This design was run with modified .lib files in place of the original ASAP7 PDK's. Gate delays, capacitances and power were changed (see the excerpt below), so these are not the results of the original ASAP7. The PDK's .lef, .gds and wire RC files are unchanged.

File: config.mk
export PLATFORM = asap7
export DESIGN_NAME = mem_port_arbiter
export DESIGN_NICKNAME = d
export VERILOG_FILES = /design/src/rtl/mem_port_arbiter_pkg.sv /design/src/rtl/mem_port_arbiter.sv
export SDC_FILE = /design/constraint.sdc
export NUM_CORES = 1
export LEC_CHECK = 0
export BUFFER_PORTS_ARGS = -buffer_cell BUFx3_ASAP7_75t_R
export CAP_MARGIN = 20
export CORE_MARGIN = 0.75
export CORE_UTILIZATION = 37
export CORNER = TC
export DETAILED_ROUTE_END_ITERATION = 7
export PLACE_DENSITY = 0.89
export SLEW_MARGIN = 10
export SYNTH_ARGS = -nofsm -noshare
export SYNTH_HDL_FRONTEND = slang
export SYNTH_SLANG_ARGS = --single-unit
export TC_NLDM_LIB_FILES = /design/modified/asap7sc7p5t_AO_RVT_TT_nldm_211120.lib /design/modified/asap7sc7p5t_INVBUF_RVT_TT_nldm_220122.lib /design/modified/asap7sc7p5t_OA_RVT_TT_nldm_211120.lib /design/modified/asap7sc7p5t_SIMPLE_RVT_TT_nldm_211120.lib /design/modified/asap7sc7p5t_SEQ_RVT_TT_nldm_220123.lib
File: constraint.sdc
# times in ps, capacitances in fF
create_clock -name clk -period 1572 [get_ports clk]
set_input_delay 471.6 -clock clk [delete_from_list [all_inputs] [get_ports clk]]
set_output_delay 471.6 -clock clk [all_outputs]
set_load 3 [all_outputs]
File: src/rtl/mem_port_arbiter_pkg.sv
// Shared widths and state encoding for the two-port memory arbiter.
// Fetch and data ports share one single-outstanding memory bus.
package mem_port_arbiter_pkg;

    localparam int MPA_DATA_WIDTH = 32;
    localparam int MPA_ADDR_WIDTH = 32;

    // state        | meaning
    // ARB_IDLE     | no access outstanding, arbitrate and drive the bus request
    // ARB_WAIT_IF  | fetch access granted, waiting for bus_rvalid_i
    // ARB_WAIT_DM  | data access granted, waiting for bus_rvalid_i
    typedef enum logic [1:0] {
        ARB_IDLE    = 2'd0,
        ARB_WAIT_IF = 2'd1,
        ARB_WAIT_DM = 2'd2
    } arb_state_e;

endpackage

File: src/rtl/mem_port_arbiter.sv
// Arbitrates fetch and data requesters onto one shared memory bus, one access
// in flight at a time, with a bounded data burst so fetch cannot starve.
module mem_port_arbiter
    import mem_port_arbiter_pkg::*;
#(
    parameter int DATA_WIDTH   = mem_port_arbiter_pkg::MPA_DATA_WIDTH,
    parameter int ADDR_WIDTH   = mem_port_arbiter_pkg::MPA_ADDR_WIDTH,
    parameter int MAX_DM_BURST = 4
) (
    input  logic                  clk,
    input  logic                  rst,

    input  logic                  if_req_i,
    input  logic [ADDR_WIDTH-1:0] if_addr_i,
    output logic                  if_gnt_o,
    output logic                  if_rvalid_o,
    output logic [DATA_WIDTH-1:0] if_rdata_o,

    input  logic                  dm_req_i,
    input  logic                  dm_we_i,
    input  logic [3:0]            dm_be_i,
    input  logic [ADDR_WIDTH-1:0] dm_addr_i,
    input  logic [DATA_WIDTH-1:0] dm_wdata_i,
    output logic                  dm_gnt_o,
    output logic                  dm_rvalid_o,
    output logic [DATA_WIDTH-1:0] dm_rdata_o,

    output logic                  bus_req_o,
    output logic                  bus_we_o,
    output logic [3:0]            bus_be_o,
    output logic [ADDR_WIDTH-1:0] bus_addr_o,
    output logic [DATA_WIDTH-1:0] bus_wdata_o,
    input  logic                  bus_gnt_i,
    input  logic                  bus_rvalid_i,
    input  logic [DATA_WIDTH-1:0] bus_rdata_i,

    output logic                  spurious_o
);

    localparam int                  STREAK_W   = $clog2(MAX_DM_BURST + 1);
    localparam logic [STREAK_W-1:0] STREAK_MAX = STREAK_W'(MAX_DM_BURST);

    arb_state_e            state, state_nxt;
    logic [STREAK_W-1:0]   dm_streak, dm_streak_nxt;
    logic                  if_wins, dm_wins;

    always_ff @(posedge clk) begin
        if (rst) begin
            state     <= ARB_IDLE;
            dm_streak <= '0;
        end else begin
            state     <= state_nxt;
            dm_streak <= dm_streak_nxt;
        end
    end

    always_comb begin
        state_nxt     = state;
        dm_streak_nxt = dm_streak;
        if_wins       = 1'b0;
        dm_wins       = 1'b0;
        if_gnt_o      = 1'b0;
        dm_gnt_o      = 1'b0;
        if_rvalid_o   = 1'b0;
        dm_rvalid_o   = 1'b0;
        if_rdata_o    = '0;
        dm_rdata_o    = '0;
        bus_req_o     = 1'b0;
        bus_we_o      = 1'b0;
        bus_be_o      = 4'h0;
        bus_addr_o    = '0;
        bus_wdata_o   = '0;
        spurious_o    = 1'b0;

        unique case (state)
            ARB_IDLE: begin
                // Fetch only overtakes a pending data request once the burst budget is spent.
                if_wins = !rst && if_req_i && (!dm_req_i || (dm_streak == STREAK_MAX));
                dm_wins = !rst && !if_wins && dm_req_i;

                if (if_wins) begin
                    bus_req_o  = 1'b1;
                    bus_be_o   = 4'hF;
                    bus_addr_o = if_addr_i;
                end else if (dm_wins) begin
                    bus_req_o   = 1'b1;
                    bus_we_o    = dm_we_i;
                    bus_be_o    = dm_be_i;
                    bus_addr_o  = dm_addr_i;
                    bus_wdata_o = dm_wdata_i;
                end

                if_gnt_o = bus_gnt_i && if_wins;
                dm_gnt_o = bus_gnt_i && dm_wins;

                if (if_gnt_o) begin
                    state_nxt     = ARB_WAIT_IF;
                    dm_streak_nxt = '0;
                end else if (dm_gnt_o) begin
                    state_nxt = ARB_WAIT_DM;
                    if (!if_req_i)
                        dm_streak_nxt = '0;
                    else if (dm_streak != STREAK_MAX)
                        dm_streak_nxt = dm_streak + 1'b1;
                end

                // Nothing is outstanding, so any response here is stale or bogus.
                spurious_o = bus_rvalid_i;
            end

            ARB_WAIT_IF: begin
                if (bus_rvalid_i) begin
                    if_rvalid_o = 1'b1;
                    if_rdata_o  = bus_rdata_i;
                    state_nxt   = ARB_IDLE;
                end
            end

            ARB_WAIT_DM: begin
                if (bus_rvalid_i) begin
                    dm_rvalid_o = 1'b1;
                    dm_rdata_o  = bus_rdata_i;
                    state_nxt   = ARB_IDLE;
                end
            end

            default: begin
                state_nxt = ARB_IDLE;
            end
        endcase
    end

endmodule
File: asap7_excerpts/config.mk
# Excerpt of asap7/config.mk
# The design's config.mk overrides what is set with ?=.
export DONT_USE_CELLS          = *x1p*_ASAP7* *xp*_ASAP7*
export DONT_USE_CELLS          += SDF* ICG*
export IO_PLACER_H             ?= M4
export IO_PLACER_V             ?= M5
export PLACE_DENSITY ?= 0.60
export MIN_ROUTING_LAYER       ?= M2
export MIN_CLK_ROUTING_LAYER   ?= M4
export MAX_ROUTING_LAYER       ?= M7
File: asap7_excerpts/tech.lef
# Excerpt of asap7/lef/asap7_tech_1x_201209.lef
LAYER M1
  TYPE ROUTING ;
  DIRECTION VERTICAL ;
  PITCH 0.036 ;
  WIDTH 0.018 ;
END M1
LAYER M2
  TYPE ROUTING ;
  DIRECTION HORIZONTAL ;
  WIDTH 0.018 ;
  PITCH 0.045 0.036 ;
END M2
LAYER M3
  TYPE ROUTING ;
  DIRECTION VERTICAL ;
  PITCH 0.036 ;
  WIDTH 0.018 ;
END M3
LAYER M4
  TYPE ROUTING ;
  DIRECTION HORIZONTAL ;
  PITCH 0.048 ;
  WIDTH 0.024 ;
END M4
LAYER M5
  TYPE ROUTING ;
  DIRECTION VERTICAL ;
  PITCH 0.048 ;
  WIDTH 0.024 ;
END M5
LAYER M6
  TYPE ROUTING ;
  DIRECTION HORIZONTAL ;
  PITCH 0.064 ;
  WIDTH 0.032 ;
END M6
LAYER M7
  TYPE ROUTING ;
  DIRECTION VERTICAL ;
  PITCH 0.064 ;
  WIDTH 0.032 ;
  TYPE ROUTING ;
  DIRECTION VERTICAL ;
END M7
# Excerpt of asap7/lef/asap7sc7p5t_28_R_1x_220121a.lef
SITE asap7sc7p5t
  CLASS CORE ;
  SIZE 0.054 BY 0.270 ;
END asap7sc7p5t
File: asap7_excerpts/setRC.tcl
# Excerpt of asap7/setRC.tcl
# Resistance in kohm and capacitance in fF, per um of wire. Final timing uses extracted values instead.
set_layer_rc -layer M2 -resistance 4.62311E-02 -capacitance 1.84542E-01
set_layer_rc -layer M3 -resistance 3.63251E-02 -capacitance 1.53955E-01
set_layer_rc -layer M4 -resistance 2.03083E-02 -capacitance 1.89434E-01
set_layer_rc -layer M5 -resistance 1.93005E-02 -capacitance 1.71593E-01
set_layer_rc -layer M6 -resistance 1.18619E-02 -capacitance 1.76146E-01
set_layer_rc -layer M7 -resistance 1.25311E-02 -capacitance 1.47030E-01
set_wire_rc -signal -resistance 3.23151E-02 -capacitance 1.73323E-01
set_wire_rc -clock -resistance 5.13971E-02 -capacitance 1.44549E-01
File: asap7_excerpts/modified/cells.lib
/* modified .lib (not the original values) */
/* Excerpt of the modified library that the flow read. It holds, for a selection of cell families,
   the type with the most instances after synthesis. Some cells of the worst setup path after
   synthesis are included. Some of that path's arcs have their delay table, with only the index
   points near the path's slews and loads. Of an arc's conditions, only those that set its delay on
   the path are kept. Further tables are examples, with their first few index points only. Units and
   nominal conditions, the same in each file, are given once. Other cells, attributes and tables are
   omitted. */
/* /design/modified/asap7sc7p5t_AO_RVT_TT_nldm_211120.lib (modified) */
library (asap7sc7p5t_AO_RVT_TT_nldm_211120) {
  delay_model : table_lookup;
  capacitive_load_unit (1,ff);
  leakage_power_unit : "1pW";
  time_unit : "1ps";
  voltage_unit : "1V";
  nom_voltage : 0.7;
  lu_table_template (delay_template_7x7_x1) {
    variable_1 : input_net_transition;
    variable_2 : total_output_net_capacitance;
  }
  power_lut_template (power_template_7x7_x1) {
    variable_1 : input_transition_time;
    variable_2 : total_output_net_capacitance;
  }
  cell (AO32x1_ASAP7_75t_R) {
    area : 0.11664;
    leakage_power () {
      value : 275.959;
    }
    pin (Y) {
      direction : output;
      function : "(A1 * A2 * A3) + (B1 * B2)";
      timing () {
        related_pin : "A3";
        timing_sense : positive_unate;
        timing_type : combinational;
        when : "(A1 * A2 * B1 * !B2)";
        cell_rise (delay_template_7x7_x1) {
          index_1 ("5, 10, 20, 40");
          index_2 ("0.72, 1.44");
          values ( \
            "24.6303, 28.659", \
            "25.718, 29.7441", \
            "27.6042, 31.6226", \
            "30.8147, 34.8758" \
          );
        }
      }
      internal_power () {
        related_pin : "B2";
        when : "(!A1 * !A2 * !A3 * B1)";
        rise_power (power_template_7x7_x1) {
          index_1 ("5, 10, 20");
          index_2 ("0.72, 1.44");
          values ( \
            "0.157181, 0.162882", \
            "0.15332, 0.158955", \
            "0.147394, 0.151603" \
          );
        }
      }
    }
    pin (A1) {
      direction : input;
      capacitance : 0.467231;
      rise_capacitance : 0.463615;
      fall_capacitance : 0.467231;
    }
    pin (A2) {
      direction : input;
      capacitance : 0.387691;
      rise_capacitance : 0.387691;
      fall_capacitance : 0.384259;
    }
    pin (A3) {
      direction : input;
      capacitance : 0.432754;
      rise_capacitance : 0.432754;
      fall_capacitance : 0.428777;
    }
    pin (B1) {
      direction : input;
      capacitance : 0.412037;
      rise_capacitance : 0.412037;
      fall_capacitance : 0.412024;
    }
    pin (B2) {
      direction : input;
      capacitance : 0.373054;
      rise_capacitance : 0.373054;
      fall_capacitance : 0.367791;
    }
  }
}
/* /design/modified/asap7sc7p5t_INVBUF_RVT_TT_nldm_220122.lib (modified) */
library (asap7sc7p5t_INVBUF_RVT_TT_nldm_211120) {
  lu_table_template (delay_template_7x7_x1) {
    variable_1 : input_net_transition;
    variable_2 : total_output_net_capacitance;
  }
  power_lut_template (power_template_7x7_x1) {
    variable_1 : input_transition_time;
    variable_2 : total_output_net_capacitance;
  }
  cell (BUFx3_ASAP7_75t_R) {
    area : 0.08748;
    leakage_power () {
      value : 429.736;
    }
    pin (Y) {
      direction : output;
      function : "A";
      internal_power () {
        related_pin : "A";
        rise_power (power_template_7x7_x1) {
          index_1 ("5, 10, 20");
          index_2 ("1.44, 2.88, 5.76");
          values ( \
            "0.30081, 0.313397, 0.326939", \
            "0.295832, 0.307263, 0.320691", \
            "0.287256, 0.29545, 0.30326" \
          );
        }
      }
    }
    pin (A) {
      direction : input;
      capacitance : 0.648478;
      rise_capacitance : 0.648478;
      fall_capacitance : 0.648453;
    }
  }
  cell (BUFx6f_ASAP7_75t_R) {
    area : 0.1458;
    pin (Y) {
      direction : output;
      function : "A";
      timing () {
        related_pin : "A";
        timing_sense : positive_unate;
        timing_type : combinational;
        cell_rise (delay_template_7x7_x1) {
          index_1 ("10, 20, 40");
          index_2 ("2.88, 5.76");
          values ( \
            "31.362, 35.9775", \
            "37.6757, 42.2725", \
            "47.1967, 51.9342" \
          );
        }
      }
    }
    pin (A) {
      direction : input;
      capacitance : 1.23896;
      rise_capacitance : 1.23774;
      fall_capacitance : 1.23896;
    }
  }
  cell (INVx1_ASAP7_75t_R) {
    area : 0.04374;
    leakage_power () {
      value : 111.015;
    }
    pin (Y) {
      direction : output;
      function : "!A";
      timing () {
        related_pin : "A";
        timing_sense : negative_unate;
        timing_type : combinational;
        cell_rise (delay_template_7x7_x1) {
          index_1 ("5, 10, 20");
          index_2 ("5.76, 11.52");
          values ( \
            "30.4824, 56.1509", \
            "32.4739, 58.1289", \
            "36.677, 62.1972" \
          );
        }
      }
    }
    pin (A) {
      direction : input;
      capacitance : 0.613729;
      rise_capacitance : 0.613729;
      fall_capacitance : 0.613451;
    }
  }
}
/* /design/modified/asap7sc7p5t_OA_RVT_TT_nldm_211120.lib (modified) */
library (asap7sc7p5t_OA_RVT_TT_nldm_211120) {
  lu_table_template (delay_template_7x7_x1) {
    variable_1 : input_net_transition;
    variable_2 : total_output_net_capacitance;
  }
  cell (OA21x2_ASAP7_75t_R) {
    area : 0.10206;
    leakage_power () {
      value : 314.745;
    }
    pin (Y) {
      direction : output;
      function : "(A1 * B) + (A2 * B)";
      timing () {
        related_pin : "A1";
        timing_sense : positive_unate;
        timing_type : combinational;
        cell_rise (delay_template_7x7_x1) {
          index_1 ("5, 10, 20");
          index_2 ("1.44, 2.88");
          values ( \
            "28.3971, 33.3621", \
            "30.4447, 35.4063", \
            "34.9013, 39.7876" \
          );
        }
      }
    }
    pin (A1) {
      direction : input;
      capacitance : 0.571325;
      rise_capacitance : 0.563559;
      fall_capacitance : 0.571325;
    }
    pin (A2) {
      direction : input;
      capacitance : 0.602438;
      rise_capacitance : 0.601442;
      fall_capacitance : 0.602438;
    }
    pin (B) {
      direction : input;
      capacitance : 0.589834;
      rise_capacitance : 0.589834;
      fall_capacitance : 0.582064;
    }
  }
}
/* /design/modified/asap7sc7p5t_SIMPLE_RVT_TT_nldm_211120.lib (modified) */
library (asap7sc7p5t_SIMPLE_RVT_TT_nldm_211120) {
  lu_table_template (delay_template_7x7_x1) {
    variable_1 : input_net_transition;
    variable_2 : total_output_net_capacitance;
  }
  power_lut_template (power_template_7x7_x1) {
    variable_1 : input_transition_time;
    variable_2 : total_output_net_capacitance;
  }
  cell (AND2x2_ASAP7_75t_R) {
    area : 0.08748;
    leakage_power () {
      value : 254.636;
    }
    pin (Y) {
      direction : output;
      function : "(A * B)";
      internal_power () {
        related_pin : "B";
        rise_power (power_template_7x7_x1) {
          index_1 ("5, 10, 20");
          index_2 ("1.44, 2.88");
          values ( \
            "0.294163, 0.30748", \
            "0.288481, 0.301652", \
            "0.278247, 0.285891" \
          );
        }
      }
    }
    pin (A) {
      direction : input;
      capacitance : 0.497826;
      rise_capacitance : 0.497826;
      fall_capacitance : 0.484206;
    }
    pin (B) {
      direction : input;
      capacitance : 0.542112;
      rise_capacitance : 0.541806;
      fall_capacitance : 0.542112;
    }
  }
  cell (AND3x2_ASAP7_75t_R) {
    area : 0.10206;
    pin (Y) {
      direction : output;
      function : "(A * B * C)";
      timing () {
        related_pin : "B";
        timing_sense : positive_unate;
        timing_type : combinational;
        cell_rise (delay_template_7x7_x1) {
          index_1 ("40, 80, 160");
          index_2 ("1.44, 2.88, 5.76");
          values ( \
            "46.5205, 52.0226, 61.1471", \
            "55.55, 61.2696, 70.6038", \
            "68.3344, 74.2817, 83.8568" \
          );
        }
      }
    }
    pin (A) {
      direction : input;
      capacitance : 0.608172;
      rise_capacitance : 0.606841;
      fall_capacitance : 0.608172;
    }
    pin (B) {
      direction : input;
      capacitance : 0.567329;
      rise_capacitance : 0.567329;
      fall_capacitance : 0.55555;
    }
    pin (C) {
      direction : input;
      capacitance : 0.601637;
      rise_capacitance : 0.601637;
      fall_capacitance : 0.589022;
    }
  }
  cell (NAND2x2_ASAP7_75t_R) {
    area : 0.1458;
    leakage_power () {
      value : 293.778;
    }
    pin (Y) {
      direction : output;
      function : "(!A) + (!B)";
      timing () {
        related_pin : "A";
        timing_sense : negative_unate;
        timing_type : combinational;
        cell_rise (delay_template_7x7_x1) {
          index_1 ("5, 10");
          index_2 ("1.44, 2.88");
          values ( \
            "19.9975, 25.8876", \
            "23.2829, 29.0926" \
          );
        }
      }
    }
    pin (A) {
      direction : input;
      capacitance : 1.90283;
      rise_capacitance : 1.90283;
      fall_capacitance : 1.82906;
    }
    pin (B) {
      direction : input;
      capacitance : 2.01912;
      rise_capacitance : 2.01776;
      fall_capacitance : 2.01912;
    }
  }
  cell (NOR2x1_ASAP7_75t_R) {
    area : 0.08748;
    leakage_power () {
      value : 119.812;
    }
    pin (Y) {
      direction : output;
      function : "(!A * !B)";
      timing () {
        related_pin : "A";
        timing_sense : negative_unate;
        timing_type : combinational;
        cell_rise (delay_template_7x7_x1) {
          index_1 ("5, 10, 20");
          index_2 ("0.72, 1.44, 2.88");
          values ( \
            "10.9205, 14.2217, 20.7252", \
            "12.6897, 16.017, 22.5543", \
            "15.4987, 19.2011, 25.7735" \
          );
        }
      }
    }
    pin (A) {
      direction : input;
      capacitance : 1.01137;
      rise_capacitance : 0.97338;
      fall_capacitance : 1.01137;
    }
    pin (B) {
      direction : input;
      capacitance : 1.02735;
      rise_capacitance : 1.02735;
      fall_capacitance : 1.02486;
    }
  }
  cell (OR2x2_ASAP7_75t_R) {
    area : 0.08748;
    leakage_power () {
      value : 283.852;
    }
    pin (Y) {
      direction : output;
      function : "(A) + (B)";
      timing () {
        related_pin : "A";
        timing_sense : positive_unate;
        timing_type : combinational;
        cell_rise (delay_template_7x7_x1) {
          index_1 ("5, 10");
          index_2 ("1.44, 2.88");
          values ( \
            "25.0447, 29.6115", \
            "27.4327, 32.021" \
          );
        }
      }
    }
    pin (A) {
      direction : input;
      capacitance : 0.481381;
      rise_capacitance : 0.470685;
      fall_capacitance : 0.481381;
    }
    pin (B) {
      direction : input;
      capacitance : 0.494726;
      rise_capacitance : 0.494726;
      fall_capacitance : 0.493581;
    }
  }
}
/* /design/modified/asap7sc7p5t_SEQ_RVT_TT_nldm_220123.lib (modified) */
library (asap7sc7p5t_SEQ_RVT_TT_nldm_220123) {
  lu_table_template (delay_template_7x7) {
    variable_1 : input_net_transition;
    variable_2 : total_output_net_capacitance;
  }
  cell (DFFHQNx1_ASAP7_75t_R) {
    area : 0.2916;
    leakage_power () {
      value : 528.395;
    }
    pin (QN) {
      direction : output;
      function : "IQN";
      timing () {
        related_pin : "CLK";
        timing_sense : non_unate;
        timing_type : rising_edge;
        cell_rise (delay_template_7x7) {
          index_1 ("5, 10");
          index_2 ("0.72, 1.44, 2.88");
          values ( \
            "51.5742, 56.9344, 65.6644", \
            "53.4724, 58.8387, 67.5706" \
          );
        }
      }
    }
    pin (CLK) {
      direction : input;
      capacitance : 0.417768;
      rise_capacitance : 0.417531;
      fall_capacitance : 0.417768;
    }
    pin (D) {
      direction : input;
      capacitance : 0.491763;
      rise_capacitance : 0.491763;
      fall_capacitance : 0.489021;
    }
    ff (IQN,IQNN) {
      clocked_on : "CLK";
      next_state : "!D";
    }
  }
}
The following results are with the modified .lib, not the original.
Use of the excerpt's cells after synthesis
- cells by type (cell type ; count ; area of all instances (sq um)):
    AND2x2 ; 101 ; 8.835
    AO32x1 ; 32 ; 3.732
    BUFx3 ; 31 ; 2.712
    INVx1 ; 7 ; 0.306
    BUFx6f ; 6 ; 0.875
    OA21x2 ; 6 ; 0.612
    DFFHQNx1 ; 5 ; 1.458
    NOR2x1 ; 3 ; 0.262
    NAND2x2 ; 1 ; 0.146
    AND3x2 ; 1 ; 0.102
    OR2x2 ; 1 ; 0.087
    other types (15) ; 77 ; 7.465
    total ; 271 ; 26.594

Cell delays on the worst setup path before layout
No wires, ideal clock.
- kind: input to output
- input arrival: 471.6 ps
- arc by arc (cell type ; pins ; edges ; slew at the input (ps) ; output load (fF) ; arc delay (ps)):
    INVx1 ; A -> Y ; fall -> rise ; 0.0 ; 6.29 ; 30.9
    AND3x2 ; B -> Y ; rise -> rise ; 64.5 ; 2.96 ; 57.9
    BUFx12f ; A -> Y ; rise -> rise ; 28.9 ; 8.29 ; 44.9
    BUFx12f ; A -> Y ; rise -> rise ; 22.8 ; 5.17 ; 39.4
    AO32x1 ; A3 -> Y ; rise -> rise ; 17.6 ; 1.24 ; 30.0
    BUFx6f ; A -> Y ; rise -> rise ; 19.6 ; 3.00 ; 37.6
- arrival time: 712.4 ps
- data required time: 1100.4 ps
- setup slack: 388.0 ps

The following results are with the modified .lib, not the original.
==> flow_metrics.tcl <==
set metrics [dict create \
    final_common_cell "BUFx3" \
    setup_ws_ps 322 \
    critPathLaunchType "primary input" \
    p_clk_share_pct 9.9 \
    post-place-cells 552 \
    start_util_pct 37.7 \
    min_from "dm_streak[0]$_SDFFE_PP0P_" \
    period_needed_ps 1250 \
    row_count 31 \
    slowest_delay_ps 122 \
    drt-wirelength-per-cell_um 1.95 \
    synth_top_area_share_pct 33.2 \
    cts_root_buf "BUFx2" \
    postCtsHoldBufs 0 \
    synth_warnings 1 \
    grt_max_degree 39 \
    crit_arrival_ps 779 \
    finalSetupViolCount 0 \
    crit_top_cell "BUFx3" \
    htreeDepth 1 \
    clk_latency_ps 73 \
    cts_tree "done" \
    io_pins 278 \
    drt_iter0_markers 126 \
    rsz0062_at_grt "no" \
    post-cts-setup-buffer-count 0 \
    place_congestion 0.569 \
    most-common-layout-cells "279 x BUFx3, 101 x AND2x2, 40 x AND3x1" \
    drive_gt1_share_pct 80.3 \
    netlist_area_um2 26.6 \
    ant_nets 0 \
    synth_seq_cells 5 \
    swShare_pct 30.4 \
    fin_setup_tns_ps 0 \
    synth_seq_area_share_pct 5.48 \
    combPwrFrac_pct 73.5 \
    wirelength_mm 1.09 \
    antennaDiodeCount 0 \
    cts-resized-gates 0 \
    powerDensity_nw_per_um2 883 \
    grt_pass1_vias 3526 \
    hpwl_um 922 \
    grt_remaining_overflow 0 \
    clkSinkCount 5 \
    relSlewSlack_pct 51.3 \
    clk_pin_slew_worst_paths_ps 23 \
    grt_pass1_wl_mm 1.65 \
    startpoint "rst" \
    max-cap-violations 0 \
    layout.nets 638 \
    hold_path.class "reg -> reg" \
    fp.dieW_um 9.98 \
    p_seq_share_pct 16.5 \
    synth_nets 410 \
    worst_slew_pin_slew_ps 156 \
    finalHoldViolCount 0 \
    syn_inst 271 \
    period_share_pct 79.5 \
    vias_per_cell 6.32 \
    required_ps 1100 \
    reg2reg_depth 5 \
    place_ws_ps 325 \
    cts_buffers 3 \
    firstDrtPassIters 4 \
    track_usage_pct 12.6 \
    port_buffers 277 \
    avgSynthCellArea_um2 0.0981 \
    ys_types 26 \
    dieArea_um2 99.5 \
    drc 0 \
    clockBufferDepth 2 \
    status "finished clean" \
    fmax_mhz 800 \
    cp_cell_sequence "BUFx3, INVx1, AND4x2, AND2x2, BUFx3" \
    setup.worst_path.class "in -> out" \
    crit_slowest_cell "AND4x2" \
    yosys.area.top_type "AND2x2" \
    r2r_setup_slack_ps 1078 \
    worst_clock_skew_ps 3.48 \
    intPower_w 0.0000293 \
    min_path_cells 1 \
    endpoint_kind "output pin" \
    die_h_um 9.98 \
    power_switching_w 0.0000128 \
    core-area_um2 70.5 \
    critPathMaxFanout 33 \
    via_count 3539 \
    p_total_w 0.0000422 \
    irDropWorstVdd_mv 0.302 \
    leakagePower_nw 126 \
    whs_ps 97.5 \
    synthTopCellsByArea "AND2x2 33%, AO32x1 14%, AND3x1 13%" \
    slew_viol_final 0 \
    syn2layout_area_growth_pct 79.8 \
    r2r-start "state[1]$_SDFFE_PP0P_" \
    final-instance-count-excl-fill 560 \
]
[path summary, 6_finish.rpt]
check / to
max: bus_wdata_o[25]
min: dm_streak[0]$_SDFFE_PP0P_
max reg2reg: dm_streak[2]$_SDFFE_PP0P_
min reg2reg: dm_streak[0]$_SDFFE_PP0P_
[synthesized netlist by cell type]
cell type and n:
BUFx4f 1, NOR2x1 3, AO221x1 2, AO22x1 1, NAND2x1 1, AO32x1 32
AND5x1 2, OR2x2 1, OR3x1 1, AND2x2 101, BUFx6f 6, INVx1 7
OAI21x1 1, AND3x1 40, AND4x1 2, OA21x2 6, OA211x2 1, AO21x1 1
DFFHQNx1 5, BUFx3 31, AND3x2 1, NAND2x2 1, AND3x4 1, BUFx2 19
BUFx12f 3, AND4x2 1
[power by group through the flow]
| stage | clock network [W] | logic [W] | registers, W |
|---|---|---|---|
| floorplan | 0 | 0.0000192 | 0.00000696 |
| global placement | 0 | 0.0000307 | 0.00000725 |
| detailed placement | 0 | 0.0000310 | 0.00000725 |
| CTS | 0.00000418 | 0.0000310 | 0.00000699 |
| global route | 0.00000435 | 0.0000320 | 0.00000701 |
| finish | 0.00000420 | 0.0000310 | 0.00000699 |
[worst max-delay path: cells and delay by family]
kind                   cells  cell delay [ps]
buffers and inverters      3              126
AND/OR/NAND/NOR            2              176
[sequential cells by signal, indices dropped and copies added, names as in the netlist]
signal and cells:
dm_streak 3, state 2
[cells by family (layout without fill, tap and decap cells)]
kind of cell	count (synthesis)	after routing	synth area share, %
AO/OA/AOI/OAI	44	44	19.1
buffers and inverters	67	294	23.2
flip-flops	5	5	5.48
AND/OR/NAND/NOR	155	155	52.1
[layer usage]
layer,routed length (um),GRT usage [%]
M5,121,7.21
M7,0,0
M6,0,0
M2,324,23.8
M3,456,23.5
M4,190,7.61
[cell type report]
type                       instances  area [um2]
fill                             393        22.7
sequential                         5        1.46
clock buffer                       4       0.292
timing repair buffer             283        25.0
tap                               62        1.81
multi-input combinational        199        19.0
inverter                           7       0.306
[metrics by stage]
| step | util [%] | cell area, um2 |
|---|---|---|
| finish | 67.8 | 47.8 |
| global route | 67.8 | 47.8 |
| CTS | 67.0 | 47.2 |
| detailed placement | 66.6 | 46.9 |
| global placement | 66.6 | 46.9 |
| floorplan | - | 26.6 |
No activity file was read; power rests on OpenSTA's default activity.
